File: src/rtl/stb_drain_ctrl_pkg.sv
// Shared types for the store-buffer drain controller.
// Entry layout, FSM encoding and line alignment helper.
package stb_drain_ctrl_pkg;
  localparam int ADDRESS_WIDTH = 32;
  localparam int XLEN = 32;
  localparam int CACHE_LINE_BYTES = 16;
  localparam int LINE_OFF = $clog2(CACHE_LINE_BYTES);

  typedef enum logic {BYTE, WORD} data_size_e;

  typedef struct packed {
    logic [ADDRESS_WIDTH-1:0] addr;
    logic [XLEN-1:0]          data;
    data_size_e               size;
  } stb_entry_t;

  typedef enum logic [1:0] {
    IDLE,
    LOOKUP,
    WRITE,
    FILL_WAIT
  } drain_state_e;

  function automatic logic [ADDRESS_WIDTH-1:0] line_addr(
    input logic [ADDRESS_WIDTH-1:0] a
  );
    return {a[ADDRESS_WIDTH-1:LINE_OFF], {LINE_OFF{1'b0}}};
  endfunction
endpackage

File: src/rtl/stb_drain_ctrl_if.sv
// Flush, D$ and line-fill signals of the drain controller.
// master drives the environment side, slave is the controller.
interface stb_drain_ctrl_if;
  logic flush_in;
  logic [stb_drain_ctrl_pkg::ADDRESS_WIDTH-1:0] flush_addr_in;
  logic [stb_drain_ctrl_pkg::XLEN-1:0] flush_data_in;
  stb_drain_ctrl_pkg::data_size_e flush_size_in;
  logic full_out;
  logic drained_out;
  logic overflow_out;
  logic misaligned_out;
  logic cache_lookup_out;
  logic [stb_drain_ctrl_pkg::ADDRESS_WIDTH-1:0] cache_addr_out;
  logic cache_hit_in;
  logic cache_write_out;
  logic [stb_drain_ctrl_pkg::XLEN-1:0] cache_wdata_out;
  logic [stb_drain_ctrl_pkg::XLEN/8-1:0] cache_byte_en_out;
  logic mem_req_out;
  logic [stb_drain_ctrl_pkg::ADDRESS_WIDTH-1:0] mem_addr_out;
  logic mem_ack_in;

  modport master (
    output flush_in, flush_addr_in, flush_data_in, flush_size_in,
    output cache_hit_in, mem_ack_in,
    input  full_out, drained_out, overflow_out, misaligned_out,
    input  cache_lookup_out, cache_addr_out, cache_write_out,
    input  cache_wdata_out, cache_byte_en_out,
    input  mem_req_out, mem_addr_out
  );

  modport slave (
    input  flush_in, flush_addr_in, flush_data_in, flush_size_in,
    input  cache_hit_in, mem_ack_in,
    output full_out, drained_out, overflow_out, misaligned_out,
    output cache_lookup_out, cache_addr_out, cache_write_out,
    output cache_wdata_out, cache_byte_en_out,
    output mem_req_out, mem_addr_out
  );
endinterface

File: src/rtl/stb_drain_ctrl_lane_gen.sv
// Places store data on D$ byte lanes.
// Bytes are replicated so any enabled lane sees the value.
module stb_drain_ctrl_lane_gen
  import stb_drain_ctrl_pkg::*;
(
  input  logic [1:0]        offset,
  input  data_size_e        size,
  input  logic [XLEN-1:0]   data,
  output logic [XLEN-1:0]   wdata,
  output logic [XLEN/8-1:0] byte_en
);
  always_comb begin
    wdata   = data;
    byte_en = '1;
    if (size == BYTE) begin
      wdata   = {(XLEN/8){data[7:0]}};
      byte_en = (XLEN/8)'(1) << offset;
    end
  end
endmodule

File: src/rtl/stb_drain_ctrl.sv
// Drains flushed stores into the D$, filling lines on miss.
// Small inline FIFO feeds a lookup/write/fill FSM.
module stb_drain_ctrl
  import stb_drain_ctrl_pkg::*;
#(
  parameter int QUEUE_DEPTH = 2
) (
  input logic              clk,
  input logic              reset,
  stb_drain_ctrl_if.slave  bus
);
  localparam int PW = $clog2(QUEUE_DEPTH);
  localparam int CW = PW + 1;

  stb_entry_t q [QUEUE_DEPTH];
  stb_entry_t entry;
  stb_entry_t head;
  logic [PW-1:0] wr_ptr;
  logic [PW-1:0] rd_ptr;
  logic [CW-1:0] count;
  drain_state_e state;
  drain_state_e state_nx;
  logic full;
  logic push;
  logic pop;
  logic misaligned;
  logic active;
  logic lookup;
  logic write;
  logic mem_req;
  logic mis_drop;
  logic [XLEN-1:0] wdata;
  logic [XLEN/8-1:0] byte_en;

  assign entry.addr = bus.flush_addr_in;
  assign entry.data = bus.flush_data_in;
  assign entry.size = bus.flush_size_in;

  assign full = (count == CW'(QUEUE_DEPTH));
  assign push = bus.flush_in & ~full;
  assign head = q[rd_ptr];
  assign misaligned = (head.size == WORD) && (head.addr[1:0] != 2'b00);

  always_ff @(posedge clk) begin
    if (push) q[wr_ptr] <= entry;
  end

  always_ff @(posedge clk) begin
    if (reset) begin
      wr_ptr <= '0;
      rd_ptr <= '0;
      count  <= '0;
    end else begin
      if (push) wr_ptr <= wr_ptr + 1'b1;
      if (pop)  rd_ptr <= rd_ptr + 1'b1;
      if (push && !pop)      count <= count + 1'b1;
      else if (!push && pop) count <= count - 1'b1;
    end
  end

  always_ff @(posedge clk) begin
    if (reset) state <= IDLE;
    else       state <= state_nx;
  end

  always_comb begin
    state_nx = state;
    pop      = 1'b0;
    lookup   = 1'b0;
    write    = 1'b0;
    mem_req  = 1'b0;
    mis_drop = 1'b0;
    unique case (state)
      IDLE: begin
        // Entering on the push itself keeps flush-to-lookup at one cycle.
        if (count != '0 || push) state_nx = LOOKUP;
      end
      LOOKUP: begin
        lookup = 1'b1;
        if (misaligned) begin
          pop      = 1'b1;
          mis_drop = 1'b1;
          state_nx = IDLE;
        end else if (bus.cache_hit_in) begin
          state_nx = WRITE;
        end else begin
          state_nx = FILL_WAIT;
        end
      end
      WRITE: begin
        write    = 1'b1;
        pop      = 1'b1;
        state_nx = (count > CW'(1) || push) ? LOOKUP : IDLE;
      end
      FILL_WAIT: begin
        mem_req = 1'b1;
        if (bus.mem_ack_in) state_nx = LOOKUP;
      end
      default: state_nx = IDLE;
    endcase
  end

  stb_drain_ctrl_lane_gen u_lane_gen (
    .offset  (head.addr[1:0]),
    .size    (head.size),
    .data    (head.data),
    .wdata   (wdata),
    .byte_en (byte_en)
  );

  assign active = (state == LOOKUP) || (state == WRITE);

  assign bus.full_out          = full;
  assign bus.drained_out       = (count == '0) && (state == IDLE);
  assign bus.overflow_out      = bus.flush_in & full;
  assign bus.misaligned_out    = mis_drop;
  assign bus.cache_lookup_out  = lookup;
  assign bus.cache_addr_out    = active ? {head.addr[ADDRESS_WIDTH-1:2], 2'b00} : '0;
  assign bus.cache_write_out   = write;
  assign bus.cache_wdata_out   = active ? wdata : '0;
  assign bus.cache_byte_en_out = active ? byte_en : '0;
  assign bus.mem_req_out       = mem_req;
  assign bus.mem_addr_out      = mem_req ? line_addr(head.addr) : '0;
endmodule

File: src/flat_wrapper.sv
// flat-port wrapper written by rule: the top's interface ports become plain ports
module stb_drain_ctrl_flat import stb_drain_ctrl_pkg::*;
#(
  parameter int QUEUE_DEPTH = 2
)
  (clk, reset, bus_flush_in, bus_flush_addr_in, bus_flush_data_in, bus_flush_size_in, bus_cache_hit_in, bus_mem_ack_in, bus_full_out, bus_drained_out, bus_overflow_out, bus_misaligned_out, bus_cache_lookup_out, bus_cache_addr_out, bus_cache_write_out, bus_cache_wdata_out, bus_cache_byte_en_out, bus_mem_req_out, bus_mem_addr_out);
  stb_drain_ctrl_if bus_i ();
  input logic clk;
  input logic reset;
  input wire logic [$bits(bus_i.flush_in)-1:0] bus_flush_in;
  input wire logic [$bits(bus_i.flush_addr_in)-1:0] bus_flush_addr_in;
  input wire logic [$bits(bus_i.flush_data_in)-1:0] bus_flush_data_in;
  input wire logic [$bits(bus_i.flush_size_in)-1:0] bus_flush_size_in;
  input wire logic [$bits(bus_i.cache_hit_in)-1:0] bus_cache_hit_in;
  input wire logic [$bits(bus_i.mem_ack_in)-1:0] bus_mem_ack_in;
  output wire logic [$bits(bus_i.full_out)-1:0] bus_full_out;
  output wire logic [$bits(bus_i.drained_out)-1:0] bus_drained_out;
  output wire logic [$bits(bus_i.overflow_out)-1:0] bus_overflow_out;
  output wire logic [$bits(bus_i.misaligned_out)-1:0] bus_misaligned_out;
  output wire logic [$bits(bus_i.cache_lookup_out)-1:0] bus_cache_lookup_out;
  output wire logic [$bits(bus_i.cache_addr_out)-1:0] bus_cache_addr_out;
  output wire logic [$bits(bus_i.cache_write_out)-1:0] bus_cache_write_out;
  output wire logic [$bits(bus_i.cache_wdata_out)-1:0] bus_cache_wdata_out;
  output wire logic [$bits(bus_i.cache_byte_en_out)-1:0] bus_cache_byte_en_out;
  output wire logic [$bits(bus_i.mem_req_out)-1:0] bus_mem_req_out;
  output wire logic [$bits(bus_i.mem_addr_out)-1:0] bus_mem_addr_out;
  assign bus_i.flush_in = bus_flush_in;
  assign bus_i.flush_addr_in = bus_flush_addr_in;
  assign bus_i.flush_data_in = bus_flush_data_in;
  assign bus_i.flush_size_in = bus_flush_size_in;
  assign bus_i.cache_hit_in = bus_cache_hit_in;
  assign bus_i.mem_ack_in = bus_mem_ack_in;
  assign bus_full_out = bus_i.full_out;
  assign bus_drained_out = bus_i.drained_out;
  assign bus_overflow_out = bus_i.overflow_out;
  assign bus_misaligned_out = bus_i.misaligned_out;
  assign bus_cache_lookup_out = bus_i.cache_lookup_out;
  assign bus_cache_addr_out = bus_i.cache_addr_out;
  assign bus_cache_write_out = bus_i.cache_write_out;
  assign bus_cache_wdata_out = bus_i.cache_wdata_out;
  assign bus_cache_byte_en_out = bus_i.cache_byte_en_out;
  assign bus_mem_req_out = bus_i.mem_req_out;
  assign bus_mem_addr_out = bus_i.mem_addr_out;
  stb_drain_ctrl #(.QUEUE_DEPTH(QUEUE_DEPTH)) u_core (.clk(clk), .reset(reset), .bus(bus_i));
endmodule
File: config.mk
export PLATFORM = asap7
export DESIGN_NAME = stb_drain_ctrl_flat
export DESIGN_NICKNAME = d
export VERILOG_FILES = /design/src/rtl/stb_drain_ctrl_pkg.sv /design/src/rtl/stb_drain_ctrl_if.sv /design/src/rtl/stb_drain_ctrl_lane_gen.sv /design/src/rtl/stb_drain_ctrl.sv /design/src/flat_wrapper.sv
export SDC_FILE = /design/constraint.sdc
export NUM_CORES = 1
export LEC_CHECK = 0
export ABC_AREA = 1
export BUFFER_PORTS_ARGS = -buffer_cell BUFx3_ASAP7_75t_R
export CAP_MARGIN = 20
export CELL_PAD_IN_SITES_DETAIL_PLACEMENT = 0
export CELL_PAD_IN_SITES_GLOBAL_PLACEMENT = 1
export CORE_MARGIN = 1.2
export CORE_UTILIZATION = 25
export CORNER = WC
export CTS_BUF_LIST = BUFx4_ASAP7_75t_R BUFx8_ASAP7_75t_R
export DETAILED_ROUTE_END_ITERATION = 10
export HOLD_SLACK_MARGIN = 5.0
export PLACE_DENSITY = 0.63
export SYNTH_ARGS = -nofsm -noshare
export SYNTH_HDL_FRONTEND = slang
export SYNTH_HIERARCHICAL = 1
export SYNTH_MINIMUM_KEEP_SIZE = 0
export SYNTH_SLANG_ARGS = --single-unit
export TNS_END_PERCENT = 30
File: constraint.sdc
# times in ps, capacitances in fF
create_clock -name clk -period 430 [get_ports clk]
set_clock_uncertainty 20 [all_clocks]
set_input_delay 21.5 -clock clk [delete_from_list [all_inputs] [get_ports clk]]
set_output_delay 21.5 -clock clk [all_outputs]
set_load 5 [all_outputs]
==> results of run 1 <==
[critical path: cells and delay by family, from the launching register on]
kind / cells / cell delay (ps)
simple gates: 5 / 133
flops: 1 / 132
buf+inv: 3 / 115
[stage by stage]
stage / instance area (sq um) / worst slack (ps)
after CTS: 147.4 / -124.7
after global routing: 154.3 / -141.9
after global placement: 121.4 / -12.60
after floorplan: 104.9 / -7.879
final: 154.3 / -119.3
after detailed placement: 121.4 / -16.35
[cell type report]
class                   count  area [sq um]
clock inverters            15         2.887
well taps                 150         4.374
inverters                  57         2.697
multi-input cells         591         55.08
clock buffers              17         2.901
fillers                  1991         258.0
tie cells                   6        0.2624
flip-flops and latches    137         39.99
repair buffers            541         46.07
[per-layer routing]
metal | part of all wire (%) | track usage, % | vias up
M4 | 8.5 | 3.014 | 68
M6 | 0 | 0 | 0
M5 | 2.9 | 2.016 | 0
M1 | - | - | 3692
M2 | 44 | 14.54 | 4587
M7 | 0 | 0 | -
M3 | 44 | 10.61 | 378
[cells in the mapped netlist]
master / n
AND2x2: 65
AND3x1: 34
AND4x1: 1
AO21x1: 99
AOI21x1: 7
AOI221x1: 1
BUFx12f: 6
BUFx2: 53
BUFx3: 15
BUFx6f: 3
DFFHQNx1: 137
INVx1: 54
INVx2: 1
INVx4: 1
INVx5: 1
NAND2x1: 158
NAND2x2: 7
NAND3x1: 2
NOR2x1: 105
NOR3x1: 1
OA21x2: 97
OAI21x1: 9
OAI22x1: 1
OR2x2: 1
OR3x1: 1
TIELOx1: 1
XOR2x2: 2
[placed cells by master (no fill, tap or decap), types with 2 or more instances in the layout]
| master | instances |
|---|---|
| INVx5 | 3 |
| BUFx8 | 16 |
| BUFx10 | 2 |
| BUFx4f | 5 |
| AND2x2 | 64 |
| INVx4 | 3 |
| DFFHQNx1 | 135 |
| AO21x1 | 98 |
| BUFx6f | 33 |
| NAND3x1 | 2 |
| CKINVDCx5p33 | 4 |
| TIELOx1 | 6 |
| NOR2x1 | 100 |
| OAI21x1 | 9 |
| BUFx5 | 2 |
| NAND2x2 | 10 |
| BUFx12f | 7 |
| NAND2x1 | 155 |
| XOR2x2 | 2 |
| INVx6 | 4 |
| CKINVDCx6p67 | 2 |
| INVx2 | 4 |
| INVx3 | 2 |
| AOI21x1 | 7 |
| INVx1 | 50 |
| BUFx2 | 332 |
| AND3x1 | 34 |
| BUFx3 | 160 |
| NOR2x2 | 5 |
| OA21x2 | 97 |
[state kept, by name (all words and copies together) (netlist names), named ones only]
| name | count |
|---|---|
| u_core/q | 130 |
| u_core/count | 2 |
| u_core/state | 2 |
| u_core/rd_ptr | 1 |
| u_core/wr_ptr | 1 |
[kinds of logic (layout without fill, tap and decap cells)]
group                  Yosys count  in the layout  share of synthesized area, %
XOR/XNOR                         2              2                        0.3074
AO/OA/AOI/OAI                  214            214                         19.91
AND/OR/NAND/NOR                375            375                         32.06
buffers and inverters          134            630                         9.391
other                            1              6                       0.04192
flip-flops                     137            137                         38.29
[power groups by stage]
stage          clock (uW)  combinational [uW]  sequential, uW
2_1_floorplan           0                1010             633
3_3_place_gp            0                1260             639
3_5_place_dp            0                1260             639
4_1_cts               266                1410             628
5_1_grt               276                1500             637
6_report              260                1430             629
[timing repair]
| action | in CTS | in global routing |
|---|---|---|
| setup endpoints to repair | 99 | 116 |
| gates resized for setup | 72 | 24 |
| hold buffers | 240 | 79 |
| setup buffers | 2 | 2 |
| pin swaps | 7 | 3 |
| cloned | 1 | 0 |
| endpoints found under the hold margin | 137 | 75 |
[path summary, 6_finish.rpt]
path                              from                           end  slack [ps]  depth (start not counted)
min               bus_flush_data_in[7]      u_core/q[0][8]$_DFFE_PP_          13                          6
max                           register       bus_cache_wdata_out[15]        -119                          8
min reg2reg  u_core/q[0][38]$_DFFE_PP_     u_core/q[0][38]$_DFFE_PP_          77                          2
max reg2reg                   register  u_core/count[1]$_SDFFE_PP0P_         -23                          9
==> impl_metrics.csv, run 1 <==
group,metric,value,unit
outcome,status,"complete, but fails checks",
outcome,violations,"negative setup slack",
grt,grt.total_usage,6.121,%
grt,grt_pass1_wl,4.128,mm
sta,setup_slack,-119.3,ps
setup_path,crit_type,"register to output pin",
logic_synthesis,ys_ff_latch,137,
clock_tree,max-clock-path-buffers,2,
sta,final_hold_viol_count,0,
placed_design,routabilityCongestion,0.5426,
setup_path,slowest_delay,132,ps
drt,routed_wl,2.678,mm
grt,overflow,0,
pwr,peakVddDrop,5.191,mV
pwr,combPwrFrac,61.6,%
pwr,p_int,1365,uW
grt,grt_max_degree,43,
floorplan,die_area,521.1,sq um
final_layout,nets,1421,
pwr,p_total,2315,uW
setup_path,path_cells,"INVx2 -> NAND2x1 -> NAND2x2 -> BUFx10 -> NAND2x1 -> NAND2x1 -> AND2x2 -> BUFx3",
clock_tree,cts_tree,"done",
sta,slew_violations,0,
sta,hold_ws,13.04,ps
clock_tree,cts-htree-levels,4,
logic_synthesis,yosys-top-cells-area,"DFFHQNx1, NAND2x1, OA21x2",
sta,fmax,1821,MHz
floorplan,die_h,22.83,um
final_layout,post-route-util,37.42,%
setup_path,cp-end-kind,"output pin",
logic_synthesis,avgSynthCellArea,0.1209,sq um
grt,grt_pass1_vias,8175,
final_layout,area_delta_synth_final,47.86,%
placed_design,io_buffers,170,
setup_path,slowest_stage,"DFFHQNx3",
drt,drc,0,
clock_tree,cts.clk_slew.worst_paths,28,ps
sta,worst_slew_pin_slew,201.6,ps
placed_design,placed_cells,1158,
drt,vias_per_cell,5.763,
logic_synthesis,syn_inst,863,
clock_tree,clock_latency,121,ps
job,cap_violations,0,
placed_design,hpwl,1.856,mm
drt,m4WireLength,227,um
floorplan,rows,75,
drt,dr.pass1.iters,4,
sta,slew_headroom,37.00,%
drt,m2_length,1.191,mm
floorplan,core,412.3,sq um
logic_synthesis,ys_warn_count,34,
logic_synthesis,syn_area,104.3,sq um
sta,setup-violations-final,100,
pwr,power.switching,948.2,uW
worst_hold_path,hold_class,"input port to register",
logic_synthesis,yosysUniqueCellTypes,27,
drt,route.m3.wl,1.179,mm
drt,drtAntennaViolNets,0,
final_layout,layout-drive-gt1-share,55.94,%
drt,drt_iter0_drc,106,
floorplan,initial_core_util,25.31,%
setup_path,start_kind,"register",
pwr,p_leak,2.071,uW
sta,fin_setup_tns,-10045,ps
clock_tree,cts_made_buffers,17,
clock_tree,clock-sinks,137,
setup_path,arrival,508,ps
logic_synthesis,synth.top_cell.area_share,38.29,%
pwr,power_frac_clock,11.2,%
pwr,seqPwrFrac,27.1,%
logic_synthesis,yosysTopAreaCell,"DFFHQNx1",
drt,vias,8725,
pwr,p_per_area,15010,mW/mm^2
drt,wl_per_cell,1.769,um
setup_path,required,389,ps
final_layout,antenna_cells,0,
pwr,swShare,40.95,%
setup_path,crit_fanout,25,
setup_path,crit_top_cell,"NAND2x1",
clock_tree,cts-root-buf,"BUFx4",
final_layout,fin_cells,1514,
sta,finalCriticalPeriod,549.3,ps
logic_synthesis,seq_area_frac_synth,38.29,%
floorplan,dieWidth,22.83,um
floorplan,ios,177,
sta,min_period_over_period,127.7,%
sta,rsz0062_at_grt,"true",
(Power assumes the default switching activity.)
==> inputs of run 2 (changes only) <==
Settings changed: GPL_ROUTABILITY_DRIVEN set to 0, REMOVE_ABC_BUFFERS set to 1.
==> impl_metrics.csv, run 2 (synthesis gave the netlist of run 1 again) <==
group,metric,value,unit
sta,fmax,1881,MHz
setup_path,required,389,ps
final_layout,area_delta_synth_final,47.64,%
setup_path,rrSetupSlack,-54,ps
sta,final_hold_viol_count,0,
grt,grt.total_usage,5.996,%
final_layout,layout_commonest_cell,"BUFx2",
final_layout,layout-drive-gt1-share,55.85,%
sta,hold_ws,15.06,ps
sta,min_period_over_period,123.6,%
floorplan,initial_core_util,25.31,%
pwr,p_per_area,15050,mW/mm^2
setup_path,critPathCapture,"bus_cache_wdata_out[17]",
setup_path,cp_top_family,"buffers and inverters",
sta,setup_slack,-101.5,ps
grt,grt_pass1_wl,4.066,mm
sta,fin_setup_tns,-8101,ps
pwr,peakVddDrop,4.791,mV
pwr,p_leak,2.100,uW
clock_tree,clock_latency,117,ps
final_layout,final_cell_mix,"BUFx2, BUFx3, NAND2x1",
setup_path,path_cells,"BUFx12f -> BUFx12f -> BUFx6f -> NOR2x1 -> AO21x1 -> NAND2x1 -> NAND2x1 -> AND2x2 -> BUFx6f",
setup_path,cp-end-kind,"output pin",
final_layout,post-route-util,37.37,%
drt,wl_per_cell,1.723,um
job,cap_violations,0,
grt,overflow,0,
final_layout,reg_top3,"u_core/q x130, u_core/count x2, u_core/state x2",
final_layout,largest_register_ffs,130,
setup_path,crit_type,"register to output pin",
setup_path,slowest_delay,130,ps
drt,route.m3.wl,1.227,mm
clock_tree,cts_made_buffers,17,
grt,grt_pass1_vias,8230,
drt,drt_iter0_drc,105,
setup_path,r2r-end,"u_core/count[1]$_SDFFE_PP0P_",
floorplan,dieWidth,22.83,um
final_layout,antenna_cells,0,
setup_path,arrival,490,ps
sta,rsz0062_at_grt,"true",
drt,vias_per_cell,5.702,
outcome,status,"complete, but fails checks",
outcome,violations,"negative setup slack",
worst_hold_path,hold_class,"input port to register",
clock_tree,cts_tree,"done",
sta,slew_headroom,48.40,%
setup_path,crit_fanout,8,
setup_path,rr_worst_depth,10,
final_layout,nets,1425,
sta,setup-violations-final,100,
sta,worst_slew_pin_slew,165.1,ps
clock_tree,cts.clk_slew.worst_paths,26,ps
placed_design,hpwl,1.812,mm
clock_tree,max-clock-path-buffers,2,
drt,m4WireLength,183,um
clock_tree,cts-htree-levels,4,
clock_tree,clock-sinks,137,
grt,grt_max_degree,45,
setup_path,start_kind,"register",
setup_path,crit_buf_inv,4,
sta,finalCriticalPeriod,531.5,ps
setup_path,path_depth,9,
floorplan,die_area,521.1,sq um
drt,vias,8656,
clock_tree,cts-root-buf,"BUFx4",
floorplan,core,412.3,sq um
drt,m2_length,1.126,mm
final_layout,largest_register,"u_core/q",
drt,dr.pass1.iters,4,
drt,drtAntennaViolNets,0,
placed_design,io_buffers,170,
setup_path,slowest_stage,"DFFHQNx3",
drt,routed_wl,2.615,mm
floorplan,ios,177,
sta,slew_violations,0,
floorplan,die_h,22.83,um
drt,drc,0,
floorplan,rows,75,
-- run 2: cell count changes in the layout (fill, tap and decap cells not counted), moves of 3 or more --
cell          previous run  this run
BUFx6f                  33        36
BUFx2                  332       335
BUFx12f                  7        11
INVx4                    3         8
CKINVDCx5p33             4         0
AND2x4                   1         4
AND2x2                  64        61
BUFx3                  160       155
-- run 2: worst min path at each step --
| stage | slack [ps] | startpoint | endpoint | cells past startpoint |
|---|---|---|---|---|
| after floorplan | -7 | reset | u_core/count[0]$_SDFFE_PP0P_ | 1 |
| after global placement | 28 | reset | u_core/count[0]$_SDFFE_PP0P_ | 2 |
| after detailed placement | 29 | reset | u_core/count[0]$_SDFFE_PP0P_ | 2 |
| after CTS | -87 | bus_flush_data_in[26] | u_core/q[1][27]$_DFFE_PP_ | 2 |
| after global routing | 5 | bus_flush_data_in[17] | u_core/q[0][18]$_DFFE_PP_ | 6 |
| final | 15 | bus_flush_data_in[10] | u_core/q[0][11]$_DFFE_PP_ | 6 |
-- run 2: area by class of cell --
cell class | instances | area [sq um]
fill | 2109 | 258.2
multi-input combinational | 591 | 55.19
timing repair buffer | 545 | 47.11
sequential | 137 | 39.99
tap | 150 | 4.374
clock buffer | 19 | 3.178
inverter | 57 | 2.756
clock inverter | 13 | 1.181
tie | 6 | 0.2624
-- run 2: through the flow --
| stage | instance area, sq um | power, uW | instances | setup WS [ps] |
|---|---|---|---|---|
| after floorplan | 97.37 | 1606 | 791 | -1029 |
| after global placement | 121.7 | 1883 | 1161 | 2.658 |
| after detailed placement | 121.7 | 1884 | 1161 | -3.990 |
| after CTS | 146.8 | 2287 | 1439 | -109.2 |
| after global routing | 154.0 | 2416 | 1518 | -125.9 |
| final | 154.0 | 2319 | 1518 | -101.5 |
-- run 2: worst min-delay path, delay by kind of cell --
family / cells / cell delay [ps]
and+or+nand+nor: 1 / 24
buffers and inverters: 4 / 102
AOI/OAI and AO/OA: 1 / 26
-- run 2: routing by layer --
metal | vias to the layer above | global-route usage [%] | part of all wire [%]
M1 | 3700 | - | -
M2 | 4540 | 13.56 | 43
M3 | 333 | 11.72 | 47
M4 | 83 | 2.363 | 7.0
M5 | 0 | 1.561 | 3.0
M6 | 0 | 0 | 0
M7 | - | 0 | 0
-- run 2: repair_timing --
item,4_1_cts,5_1_grt
resized for setup,72,32
setup buffers,5,5
pin swaps,30,7
gates cloned,0,1
hold endpoints to repair,137,79
hold buffers,241,73
setup endpoints to repair,96,116
-- run 2: where the power goes --
| group | leakage (uW) | total, uW | switching [uW] | internal (uW) |
|---|---|---|---|---|
| clock | 0.0789 | 249 | 125 | 124 |
| combinational | 1.59 | 1440 | 720 | 717 |
| sequential | 0.435 | 631 | 85.3 | 545 |
| total | 2.10 | 2320 | 931 | 1390 |
